--- config.mk ---
export PLATFORM = asap7
export DESIGN_NAME = stage1_lmn_flat
export DESIGN_NICKNAME = d
export VERILOG_FILES = /design/src/rtl/stage1_lmn_if.sv /design/src/rtl/stage1_lmn.sv /design/src/flat_wrapper.sv
export SDC_FILE = /design/constraint.sdc
export NUM_CORES = 1
export LEC_CHECK = 0
export BUFFER_PORTS_ARGS = -buffer_cell BUFx2_ASAP7_75t_R
export CAP_MARGIN = 20
export CORE_MARGIN = 1.2
export CORE_UTILIZATION = 60
export CORNER = BC
export DETAILED_ROUTE_END_ITERATION = 6
export PLACE_DENSITY_LB_ADDON = 0.3
export SLEW_MARGIN = 20
export SYNTH_ARGS = -nofsm -noshare
export SYNTH_HDL_FRONTEND = slang
export SYNTH_SLANG_ARGS = --single-unit
--- constraint.sdc ---
# times in ps, capacitances in fF
create_clock -name clock -period 786 [get_ports clock]
set_input_delay 78.6 -clock clock [delete_from_list [all_inputs] [get_ports clock]]
set_output_delay 78.6 -clock clock [all_outputs]
set_load 0.5 [all_outputs]
--- src/rtl/stage1_lmn_if.sv ---
// Leg-vector request and L/M/N result bundle for one servo's stage-1 IK block.
// The master drives the strobe and the leg vector; the slave returns the terms and a valid pulse.
interface stage1_lmn_if;
    logic               enable;
    logic signed [8:0]  lx;
    logic signed [8:0]  ly;
    logic        [7:0]  lz;
    logic        [15:0] L;
    logic        [13:0] M;
    logic signed [14:0] N;
    logic               valid;

    modport master (
        output enable, lx, ly, lz,
        input  L, M, N, valid
    );

    modport slave (
        input  enable, lx, ly, lz,
        output L, M, N, valid
    );
endinterface

--- src/rtl/stage1_lmn.sv ---
// Stage 1 of the per-servo IK pipeline: from one leg vector, forms the L, M, N terms of
// alpha = asin(L/sqrt(M^2+N^2)) - atan(N/M) through a four-state multicycle datapath.
//
//   state | meaning
//   ------+---------------------------------------------------------------
//   IDLE  | waiting for enable; captures lx/ly/lz when it arrives
//   MUL   | squares of the captured vector and the cos/sin products
//   SUM   | sum of squares, trig sum, M term
//   DONE  | clamps L, scales/shifts N, loads outputs and pulses valid
module stage1_lmn #(
    parameter int BETA  = 330,
    parameter int ARM_A = 16,
    parameter int LEG_S = 120
) (
    input  logic         clock,
    input  logic         rst,
    stage1_lmn_if.slave  bus
);

    function automatic int cos_q14(input int deg);
        case (deg)
            0:       return 16384;
            30:      return 14189;
            60:      return 8192;
            90:      return 0;
            120:     return -8192;
            150:     return -14189;
            180:     return -16384;
            210:     return -14189;
            240:     return -8192;
            270:     return 0;
            300:     return 8192;
            330:     return 14189;
            default: return 0;
        endcase
    endfunction

    function automatic int sin_q14(input int deg);
        case (deg)
            0:       return 0;
            30:      return 8192;
            60:      return 14189;
            90:      return 16384;
            120:     return 14189;
            150:     return 8192;
            180:     return 0;
            210:     return -8192;
            240:     return -14189;
            270:     return -16384;
            300:     return -14189;
            330:     return -8192;
            default: return 0;
        endcase
    endfunction

    localparam logic signed [15:0] COS_Q = 16'(cos_q14(BETA));
    localparam logic signed [15:0] SIN_Q = 16'(sin_q14(BETA));
    localparam logic signed [19:0] LEG_K = 20'(LEG_S * LEG_S - ARM_A * ARM_A);
    localparam logic signed [7:0]  TWO_A = 8'(2 * ARM_A);

    localparam logic [1:0] IDLE = 2'd0;
    localparam logic [1:0] MUL  = 2'd1;
    localparam logic [1:0] SUM  = 2'd2;
    localparam logic [1:0] DONE = 2'd3;

    logic [1:0]         state;

    logic signed [8:0]  cap_x;
    logic signed [8:0]  cap_y;
    logic        [7:0]  cap_z;

    logic        [16:0] sq_x;
    logic        [16:0] sq_y;
    logic        [15:0] sq_z;
    logic signed [24:0] prod_c;
    logic signed [24:0] prod_s;

    logic        [17:0] sum_sq;
    logic signed [25:0] trig_sum;
    logic        [13:0] m_term;

    logic signed [17:0] sqx_full;
    logic signed [17:0] sqy_full;
    logic        [15:0] sqz_full;
    logic signed [24:0] pc_full;
    logic signed [24:0] ps_full;

    logic signed [19:0] l_diff;
    logic        [15:0] l_next;
    logic signed [33:0] n_full;
    logic signed [14:0] n_next;

    // Operands are widened before multiplying so the products never wrap.
    assign sqx_full = 18'(cap_x) * 18'(cap_x);
    assign sqy_full = 18'(cap_y) * 18'(cap_y);
    assign sqz_full = 16'(cap_z) * 16'(cap_z);
    assign pc_full  = 25'(COS_Q) * 25'(cap_x);
    assign ps_full  = 25'(SIN_Q) * 25'(cap_y);

    always_comb begin
        l_diff = $signed({2'b00, sum_sq}) - LEG_K;
        l_next = l_diff[15:0];
        if (l_diff < 20'sd0) begin
            l_next = 16'd0;
        end else if (l_diff > 20'sd65535) begin
            l_next = 16'hFFFF;
        end
    end

    // Arithmetic shift floors toward -inf, which is the rounding the later stages expect.
    always_comb begin
        n_full = 34'(trig_sum) * 34'(TWO_A);
        n_next = 15'(n_full >>> 14);
    end

    always_ff @(posedge clock) begin
        if (rst) begin
            state     <= IDLE;
            bus.L     <= 16'd0;
            bus.M     <= 14'd0;
            bus.N     <= 15'sd0;
            bus.valid <= 1'b0;
        end else begin
            bus.valid <= 1'b0;
            case (state)
                IDLE: begin
                    if (bus.enable) begin
                        state <= MUL;
                    end
                end
                MUL: begin
                    state <= SUM;
                end
                SUM: begin
                    state <= DONE;
                end
                DONE: begin
                    bus.L     <= l_next;
                    bus.M     <= m_term;
                    bus.N     <= n_next;
                    bus.valid <= 1'b1;
                    state     <= IDLE;
                end
                default: begin
                    state <= IDLE;
                end
            endcase
        end
    end

    // Datapath registers carry no reset; nothing reaches the outputs except through DONE.
    always_ff @(posedge clock) begin
        if (state == IDLE && bus.enable) begin
            cap_x <= bus.lx;
            cap_y <= bus.ly;
            cap_z <= bus.lz;
        end
        if (state == MUL) begin
            sq_x   <= sqx_full[16:0];
            sq_y   <= sqy_full[16:0];
            sq_z   <= sqz_full;
            prod_c <= pc_full;
            prod_s <= ps_full;
        end
        if (state == SUM) begin
            sum_sq   <= 18'(sq_x) + 18'(sq_y) + 18'(sq_z);
            trig_sum <= 26'(prod_c) + 26'(prod_s);
            m_term   <= 14'(cap_z) * 14'(TWO_A);
        end
    end

endmodule

--- src/flat_wrapper.sv ---
// flat-port wrapper written by rule: the top's interface ports become plain ports
module stage1_lmn_flat 
#(
    parameter int BETA  = 330,
    parameter int ARM_A = 16,
    parameter int LEG_S = 120
)
  (clock, rst, bus_enable, bus_lx, bus_ly, bus_lz, bus_L, bus_M, bus_N, bus_valid);
  stage1_lmn_if bus_i ();
  input  logic clock;
  input  logic rst;
  input wire logic [$bits(bus_i.enable)-1:0] bus_enable;
  input wire logic [$bits(bus_i.lx)-1:0] bus_lx;
  input wire logic [$bits(bus_i.ly)-1:0] bus_ly;
  input wire logic [$bits(bus_i.lz)-1:0] bus_lz;
  output wire logic [$bits(bus_i.L)-1:0] bus_L;
  output wire logic [$bits(bus_i.M)-1:0] bus_M;
  output wire logic [$bits(bus_i.N)-1:0] bus_N;
  output wire logic [$bits(bus_i.valid)-1:0] bus_valid;
  assign bus_i.enable = bus_enable;
  assign bus_i.lx = bus_lx;
  assign bus_i.ly = bus_ly;
  assign bus_i.lz = bus_lz;
  assign bus_L = bus_i.L;
  assign bus_M = bus_i.M;
  assign bus_N = bus_i.N;
  assign bus_valid = bus_i.valid;
  stage1_lmn #(.BETA(BETA), .ARM_A(ARM_A), .LEG_S(LEG_S)) u_core (.clock(clock), .rst(rst), .bus(bus_i));
endmodule
[Word-level counts from Yosys, hierarchy flattened]
Index checks and enable logic that the tools add are counted.
Word-level totals
  register bits: 203
  latch bits: 0
  bits in writable memories: 0
  memory bits (read-only): 0
  memories kept: 0
Cells by class
  add/subtract/negate cells: 5
  $mul: 4
  div/mod/pow operators: 0
  magnitude comparators: 2
  equal/unequal tests: 4
  shift operators: 0
  muxes and demuxes: 5
  bitwise gates (word level): 0
  reduce and logical (&&, ||, !) cells: 2
Operators with widths (count)
  $mul 9x9->17: 2
  $mux 16: 2
  $add 24x24->24: 1
  $mul 15x9->24 const A: 1
  $gt 20x17->1 const B: 1
  $lt 20x1->1 const B: 1
  $sub 18x14->19 const B: 1
  $add 17x17->18: 1
  $add 18x16->18: 1
  $mul 8x8->16: 1
  $neg 9->11: 1
  $pmux 2 s4: 1
  $eq 2x2->1 const B: 2
  $eq 2x1->1 const B: 1
  $logic_not 2->1: 1
  $mux 2: 1
  $ne 2x2->1 const B: 1
  $logic_and 1x1->1: 1
  $mux 1: 1

[Longest topological paths before layout]
Gate-level depths: netlist of the first run.
  word-level depth: 4
  gate-level depth with buffers: 25
  gate-level depth less buffers: 23

[Worst setup path after synthesis of the first run]
Ideal clock, no wire load.
  path kind: reg2reg
  from: register u_core.cap_x[4]
  to: register u_core.sq_x[15]
  setup time: 15.1 ps
  data arrival time: 621.5 ps
  required time: 770.9 ps
  setup slack: 149.5 ps
  stages on the path, launching flop included: 26
  buffers on the path: 4
  clock period less this slack: 636.5 ps
  cell sequence: DFFHQNx1 > BUFx6f > BUFx2 > BUFx2 > OR2x2 > BUFx2 > INVx1 > NAND2x1 > OA21x2 > FAx1 > INVx1 > OA22x2 > AOI21x1 > FAx1 > FAx1 > FAx1 > AO21x1 > AO21x1 > OR3x1 > AO21x1 > AO21x1 > OA21x2 > MAJx2 > MAJx2 > XNOR2x2 > OA21x2
Between the ends
  cells in the longest elaborated chain, start to end: 1
RTL lines
  start, declared: RTL line stage1_lmn.sv:68  | logic signed [8:0] cap_x;
  start signal, assigned: RTL line stage1_lmn.sv:154  | cap_x <= bus.lx;
  $mul 9x9->17: RTL line stage1_lmn.sv:94  | assign sqx_full = 18'(cap_x) * 18'(cap_x);
  end signal, assigned: RTL line stage1_lmn.sv:159  | sq_x <= sqx_full[16:0];
  end, declared: RTL line stage1_lmn.sv:72  | logic [16:0] sq_x;
Every way passes these cells.
A chain may end at the register's enable or synchronous reset.

[Final worst setup path of the first run]
  from: register u_core.cap_x[6]
  to: register u_core.prod_c[20]
Between the ends
  cells in the longest elaborated chain, start to end: 1
RTL lines
  $mul 15x9->24: RTL line stage1_lmn.sv:97  | assign pc_full = 25'(COS_Q) * 25'(cap_x);
  end signal, assigned: RTL line stage1_lmn.sv:162  | prod_c <= pc_full;
  end, declared: RTL line stage1_lmn.sv:75  | logic signed [24:0] prod_c;
Every way passes these cells.

==> flow_metrics.env, run 1 <==
export IMPL_drc=0
export IMPL_rsz0062_at_grt="false"
export IMPL_drt_wirelength_per_cell_um=1.95
export IMPL_fmax_ghz=1.54
export IMPL_finalMaxSlewViolations=0
export IMPL_synth_comb_area_leader="compound AO/OA/AOI/OAI gates"
export IMPL_rrSetupSlack_ps=135
export IMPL_setup_viol=0
export IMPL_worstSetupPathDepth=17
export IMPL_hold_ws_ps=18.5
export IMPL_io_pins=75
export IMPL_std_cell_rows=72
export IMPL_skew_ps=6.32
export IMPL_cts_tree="done"
export IMPL_worstSetupPathType="reg2reg"
export IMPL_maxCapViolations=0
export IMPL_setup_worst_path_end_class="register"
export IMPL_status="finished, final reports clean"
export IMPL_post_place_ws_ps=140
export IMPL_wirelength_mm=3.99
export IMPL_die_area_um2=485
export IMPL_ys_ff_latch=179
export IMPL_netlist_area_um2=231
export IMPL_dominantRegCellSynth="DFFHQNx1"
export IMPL_cpLargestDelayFamily="adder cells"
export IMPL_ctsResizeCount=0
export IMPL_post_cts_setup_buffer_count=0
export IMPL_final_layout_size_suffix_gt1_frac=0.361
export IMPL_hold_viol=0
export IMPL_clockRootBuffer="BUFx4"
export IMPL_grt_usage=0.101
export IMPL_min_path_cells=2
export IMPL_synthCells=1877
export IMPL_synth_avg_cell_area_um2=0.123
export IMPL_period_minus_slack_ps=651
export IMPL_relSlewSlack=0.370
export IMPL_dieWidth_um=22.0
export IMPL_synthSimpleGateAreaFrac=0.181
export IMPL_setup_ws_ps=135
export IMPL_ant_nets=0
export IMPL_initial_core_util=0.608
export IMPL_clk_latency_ps=66
export IMPL_htree_levels=4
export IMPL_vias_per_cell=7.33
export IMPL_grt_pass1_vias=13700
export IMPL_core_area_um2=380
export IMPL_hold_end="u_core.bus.L[15]"
export IMPL_m3_length_mm=2.09
export IMPL_die_y_um=22.0
export IMPL_ys_warn_count=1
export IMPL_timing_final_crit_share=0.829
export IMPL_worstRegToRegCells=17
export IMPL_nets=2058
export IMPL_min_delay_start="rst"
export IMPL_place_gp_congestion=0.562
export IMPL_port_buffer_count=68
export IMPL_wl_m2_mm=1.47
export IMPL_synth_xor_xnor_area_share=0.150
export IMPL_worst_slew_pin_slew_ps=202
export IMPL_max_stage_delay_ps=101
export IMPL_yosys_area_share_adder=0.167
export IMPL_grt_max_degree=56
export IMPL_slowest_stage="FAx1"
export IMPL_cts_reportedPaths_clkPinSlew_ps=14
export IMPL_worstPathRequired_ps=841
export IMPL_hpwl_mm=3.25
export IMPL_crit_top_cell="FAx1"
export IMPL_r2r_end="u_core.prod_c[20]"
export IMPL_firstDrtPassIters=4
export IMPL_synth_compound_area_share=0.186
export IMPL_path_buf_inv=4
export IMPL_wl_m4_um=353
export IMPL_postSynth_asyncResetShare=0
export IMPL_clock_sinks=179
export IMPL_n_antenna_cell=0
export IMPL_cts_buffers=17
export IMPL_reg2reg_from="u_core.cap_x[6]"
export IMPL_grt_pass1_wl_mm=6.54
export IMPL_drt_iter0_drc=352
export IMPL_hold_buffers=0
export IMPL_arrival_ps=706
export IMPL_vias=15000
export IMPL_overflow=0
export IMPL_yosysSeqAreaShare=0.226
export IMPL_setup_tns_ps=0
export IMPL_area_growth_pct=4.33
export IMPL_min_path_type="in2reg"
export IMPL_crit_path_max_fanout=14
export IMPL_cts_buffer_depth=2
export IMPL_critPathLaunchType="register"
export IMPL_cp_cell_sequence="BUFx3 > INVx2 > FAx1 > INVx2 > FAx1 > INVx1 > FAx1 > FAx1 > XNOR2x2 > XOR2x2 > NAND2x1 > OR3x1 > AO21x1 > AO32x1 > AO21x1 > XNOR2x2 > AO21x1"
export IMPL_yosysUniqueCellTypes=41
## layout make-up
type                    instances  area [um2]
inverters                     294        12.9
well taps                     144        4.20
clock buffers                  21        4.51
flip-flops and latches        179        52.2
tie cells                       8       0.350
multi-input cells            1300         158
clock inverters                10        2.06
repair buffers                 87        6.62
fillers                      1982         139
## worst max-delay path by stage
stage / from / endpoint / slack [ps]
6_report: u_core.cap_x[6] / u_core.prod_c[20] / 135
3_5_place_dp: u_core.cap_x[6] / u_core.prod_c[20] / 140
5_1_grt: u_core.cap_x[6] / u_core.prod_c[20] / 113
4_1_cts: u_core.cap_x[6] / u_core.prod_c[20] / 142
2_1_floorplan: u_core.cap_x[4] / u_core.sq_x[15] / 149
3_3_place_gp: u_core.cap_y[8] / u_core.sq_y[15] / 150
## metrics by stage
step / util / instance area, um2 / instances
after global placement: 0.617 / 235 / 2012
after detailed placement: 0.617 / 235 / 2012
after global routing: 0.635 / 241 / 2043
after CTS: 0.635 / 241 / 2043
after floorplan: - / 231 / 1883
final: 0.635 / 241 / 2043
## flip-flops by register name, summed over array words and instances (netlist names), 9 cells and up
signal / flops
u_core.prod_c: 15
u_core.trig_sum: 15
u_core.sq_y: 16
u_core.cap_y: 9
u_core.sq_x: 15
u_core.prod_s: 9
u_core.cap_x: 9
u_core.bus.N: 15
u_core.sq_z: 15
u_core.sum_sq: 18
u_core.bus.L: 16
## layer usage
metal / GRT usage / up-vias / share of wire
M6: 0 / 0 / 0
M1: - / 5720 / -
M2: 0.236 / 8440 / 0.37
M5: 0.0209 / 0 / 0.020
M3: 0.216 / 742 / 0.52
M4: 0.0171 / 66 / 0.089
M7: 0 / - / 0
## kinds of logic after synthesis
group | count (synthesis)
adders and majority gates | 216
xor gates and xnor gates | 216
AOI/OAI and AO/OA | 402
DFF | 179
and+or+nand+nor | 466
other | 2
buffers and inverters | 396
## cells in the mapped netlist (all sizes together) (3+ instances only)
library cell / n / area share
OAI21: 28 / 0.014
BUF: 102 / 0.033
AO222: 3 / 0.0023
NOR3: 5 / 0.0035
AOI211: 5 / 0.0038
OR3: 48 / 0.018
AO221: 10 / 0.0063
AO22: 9 / 0.0051
AOI21: 40 / 0.020
NAND2: 103 / 0.039
AO21: 138 / 0.052
OA211: 41 / 0.021
AO32: 4 / 0.0020
OAI22: 9 / 0.0057
AND2: 62 / 0.024
OR4: 9 / 0.0040
XNOR2: 149 / 0.10
FA: 142 / 0.13
XOR2: 67 / 0.046
AND4: 5 / 0.0022
INV: 294 / 0.056
DFFHQN: 179 / 0.23
MAJ: 74 / 0.042
OR2: 50 / 0.019
OA21: 100 / 0.044
AND3: 60 / 0.023
OA22: 10 / 0.0063
NAND3: 3 / 0.0021
AOI22: 4 / 0.0025
NOR2: 119 / 0.046
## cell usage in the layout (no fill, tap or decap), types with 4 or more instances in the layout
master,synthesis,layout
OA22x2,10,10
AO21x1,136,136
AO32x1,4,4
FAx1,142,142
DFFHQNx1,179,179
BUFx10,0,16
AOI21x1,40,40
XOR2x2,67,67
OR2x2,50,50
AND4x1,5,5
BUFx3,2,19
OA211x2,41,41
MAJx2,74,74
AO22x1,9,9
OAI22x1,9,9
AND3x1,60,60
OA21x2,100,100
OR4x1,9,9
INVx2,4,4
AOI211x1,5,5
INVx1,290,290
OAI21x1,28,28
AND2x2,61,61
NAND2x1,103,102
OR3x1,47,47
AOI22x1,4,4
XNOR2x2,149,149
NOR3x1,5,5
TIELOx1,1,6
BUFx2,97,68
NOR2x1,116,116
AO221x1,10,10
## worst reg2reg max path: stages, from the launching register on
cell and delay (ps):
DFFHQNx1 68, BUFx3 40, INVx2 27, FAx1 104
INVx2 36, FAx1 47, INVx1 16, FAx1 51
FAx1 59, XNOR2x2 34, XOR2x2 30, NAND2x1 13
OR3x1 28, AO21x1 18, AO32x1 21, AO21x1 16
XNOR2x2 20, AO21x1 13
Power of run 1 is left out: the tool's default activity adds up to more than one toggle a clock period on the data nets, which glitch-free logic cannot reach.
==> inputs of run 2 (changes only) <==
Clock period 786 ps to 627 ps, I/O delays scaled along.
==> run 2 against run 1 <==
Via count up 0.17%. Global-route usage grew 0.20 points. Fmax grew 7.7%. Routed wire length rose by 1.9%. Clock skew is 0.065 ps higher. Critical path depth is the same. Cell count is 0.83% higher. Worst hold slack worse by 8.8 ps. Non-clock buffer count grew 17. First-iteration DRC count is 20% lower. Count of clock-buffer cells in the layout grew 1. Critical path type unchanged.
==> flow_metrics.env, run 2 (synthesis results as in run 1) <==
export IMPL_maxCapViolations=0
export IMPL_wl_m2_mm=1.48
export IMPL_fmax_ghz=1.65
export IMPL_cts_reportedPaths_clkPinSlew_ps=16
export IMPL_nets=2075
export IMPL_crit_path_max_fanout=17
export IMPL_die_area_um2=485
export IMPL_port_buffer_count=68
export IMPL_final_common_cell="INVx1"
export IMPL_drc=0
export IMPL_rsz0062_at_grt="false"
export IMPL_area_growth_pct=4.62
export IMPL_relSlewSlack=0.300
export IMPL_final_layout_size_suffix_gt1_frac=0.368
export IMPL_setup_tns_ps=0
export IMPL_n_antenna_cell=0
export IMPL_vias=15000
export IMPL_layout_common_cells="290 x INVx1, 176 x DFFHQNx1, 149 x XNOR2x2, 142 x FAx1, 136 x AO21x1"
export IMPL_ant_nets=0
export IMPL_grt_pass1_wl_mm=6.68
export IMPL_cts_buffer_depth=2
export IMPL_finalNonFillerCells=2060
export IMPL_slowest_stage="FAx1"
export IMPL_setup_viol=0
export IMPL_clk_latency_ps=66
export IMPL_finalMaxSlewViolations=0
export IMPL_largestRegisters="u_core.sum_sq: 18 flops, u_core.bus.L: 16 flops, u_core.sq_y: 16 flops"
export IMPL_std_cell_rows=72
export IMPL_period_minus_slack_ps=605
export IMPL_vias_per_cell=7.28
export IMPL_cts_tree="done"
export IMPL_io_pins=75
export IMPL_worst_slew_pin_slew_ps=224
export IMPL_cts_buffers=17
export IMPL_m3_length_mm=2.15
export IMPL_initial_core_util=0.608
export IMPL_clock_sinks=179
export IMPL_hold_viol=0
export IMPL_wirelength_mm=4.06
export IMPL_min_path_type="in2reg"
export IMPL_skew_ps=6.39
export IMPL_timing_final_crit_share=0.964
export IMPL_dp_cells=2026
export IMPL_dieWidth_um=22.0
export IMPL_clockRootBuffer="BUFx4"
export IMPL_status="finished, final reports clean"
export IMPL_worstSetupPathType="reg2reg"
export IMPL_fill_cells=1973
export IMPL_place_gp_congestion=0.573
export IMPL_drt_wirelength_per_cell_um=1.97
export IMPL_cp_cell_sequence="BUFx3 > NOR2x2 > FAx1 > FAx1 > FAx1 > FAx1 > FAx1 > AO21x1 > AO21x1 > OA21x2 > AO21x1 > AO21x1 > OA21x2 > MAJx2 > MAJx2 > XNOR2x2 > OA21x2"
export IMPL_top_register="u_core.sum_sq"
export IMPL_crit_top_cell="FAx1"
export IMPL_die_y_um=22.0
export IMPL_drt_iter0_drc=283
export IMPL_overflow=0
export IMPL_grt_pass1_vias=14000
export IMPL_grt_usage=0.103
export IMPL_critPathLaunchType="register"
export IMPL_max_stage_delay_ps=71
export IMPL_htree_levels=4
export IMPL_largest_reg_flops=18
export IMPL_worstPathRequired_ps=686
export IMPL_firstDrtPassIters=4
export IMPL_hpwl_mm=3.31
export IMPL_setup_worst_path_end_class="register"
export IMPL_wl_m4_um=358
export IMPL_arrival_ps=663
export IMPL_grt_max_degree=54
export IMPL_core_area_um2=380
run 2: cell count changes in the layout (fill, tap and decap cells not counted), moves of 2 or more:
| cell | previous run | this run |
|---|---|---|
| DFFHQNx2 | 0 | 3 |
| BUFx12 | 3 | 1 |
| BUFx4f | 0 | 2 |
| INVx5 | 0 | 4 |
| BUFx2 | 68 | 70 |
| CKINVDCx5p33 | 2 | 0 |
| BUFx3 | 19 | 33 |
| BUFx6f | 0 | 2 |
| DFFHQNx1 | 179 | 176 |
run 2: final timing paths:
kind | startpoint | endpoint | slack [ps] | depth (start not counted)
min | bus_lx[6] | u_core.cap_x[6] | 10 | 2
max reg2reg | u_core.cap_x[4] | u_core.sq_x[15] | 22 | 17
min reg2reg | u_core.bus.L[7] | u_core.bus.L[7] | 35 | 1
max | u_core.cap_x[4] | u_core.sq_x[15] | 22 | 17
run 2: layout make-up:
class                           instances  area, um2  area share
Tie cell                                8      0.350     0.00145
Clock buffer                           22       4.34      0.0180
Multi-Input combinational cell       1300        158       0.655
Inverter                              294       12.9      0.0534
Tap cell                              144       4.20      0.0174
Timing Repair Buffer                  104       8.21      0.0339
Clock inverter                          9       1.25     0.00518
Sequential cell                       179       52.2       0.216
run 2: through the flow:
step / area [um2] / utilization / hold slack [ps] / setup slack, ps
after floorplan: 231 / - / 34.0 / 2.88
after global placement: 236 / 0.621 / 34.8 / 15.3
after detailed placement: 236 / 0.621 / 35.0 / 2.46
after CTS: 242 / 0.636 / 8.42 / 11.0
after global routing: 242 / 0.636 / 5.68 / 0.902
final: 242 / 0.636 / 9.68 / 22.4
run 2: layer usage:
layer / vias to the layer above / share of wire / GRT usage
M7: - / 0 / 0
M6: 0 / 0 / 0
M5: 0 / 0.017 / 0.0181
M4: 68 / 0.088 / 0.0194
M3: 741 / 0.53 / 0.225
M2: 8432 / 0.37 / 0.236
M1: 5752 / - / -
run 2: critical path, delay by kind of cell (launching register included):
family	cells	cell delay, ps
flops	1	62
xor+xnor	1	24
simple gates	1	32
compound gates	7	118
fa+ha+maj	7	320
buf+inv	1	37
run 2: what timing repair did:
item,CTS,global route
hold buffers,1,0
setup buffers,0,2
endpoints found under the setup margin,0,2
endpoints found under the hold margin,1,0
resized for setup,0,2
Power of run 2 is left out for the same reason.
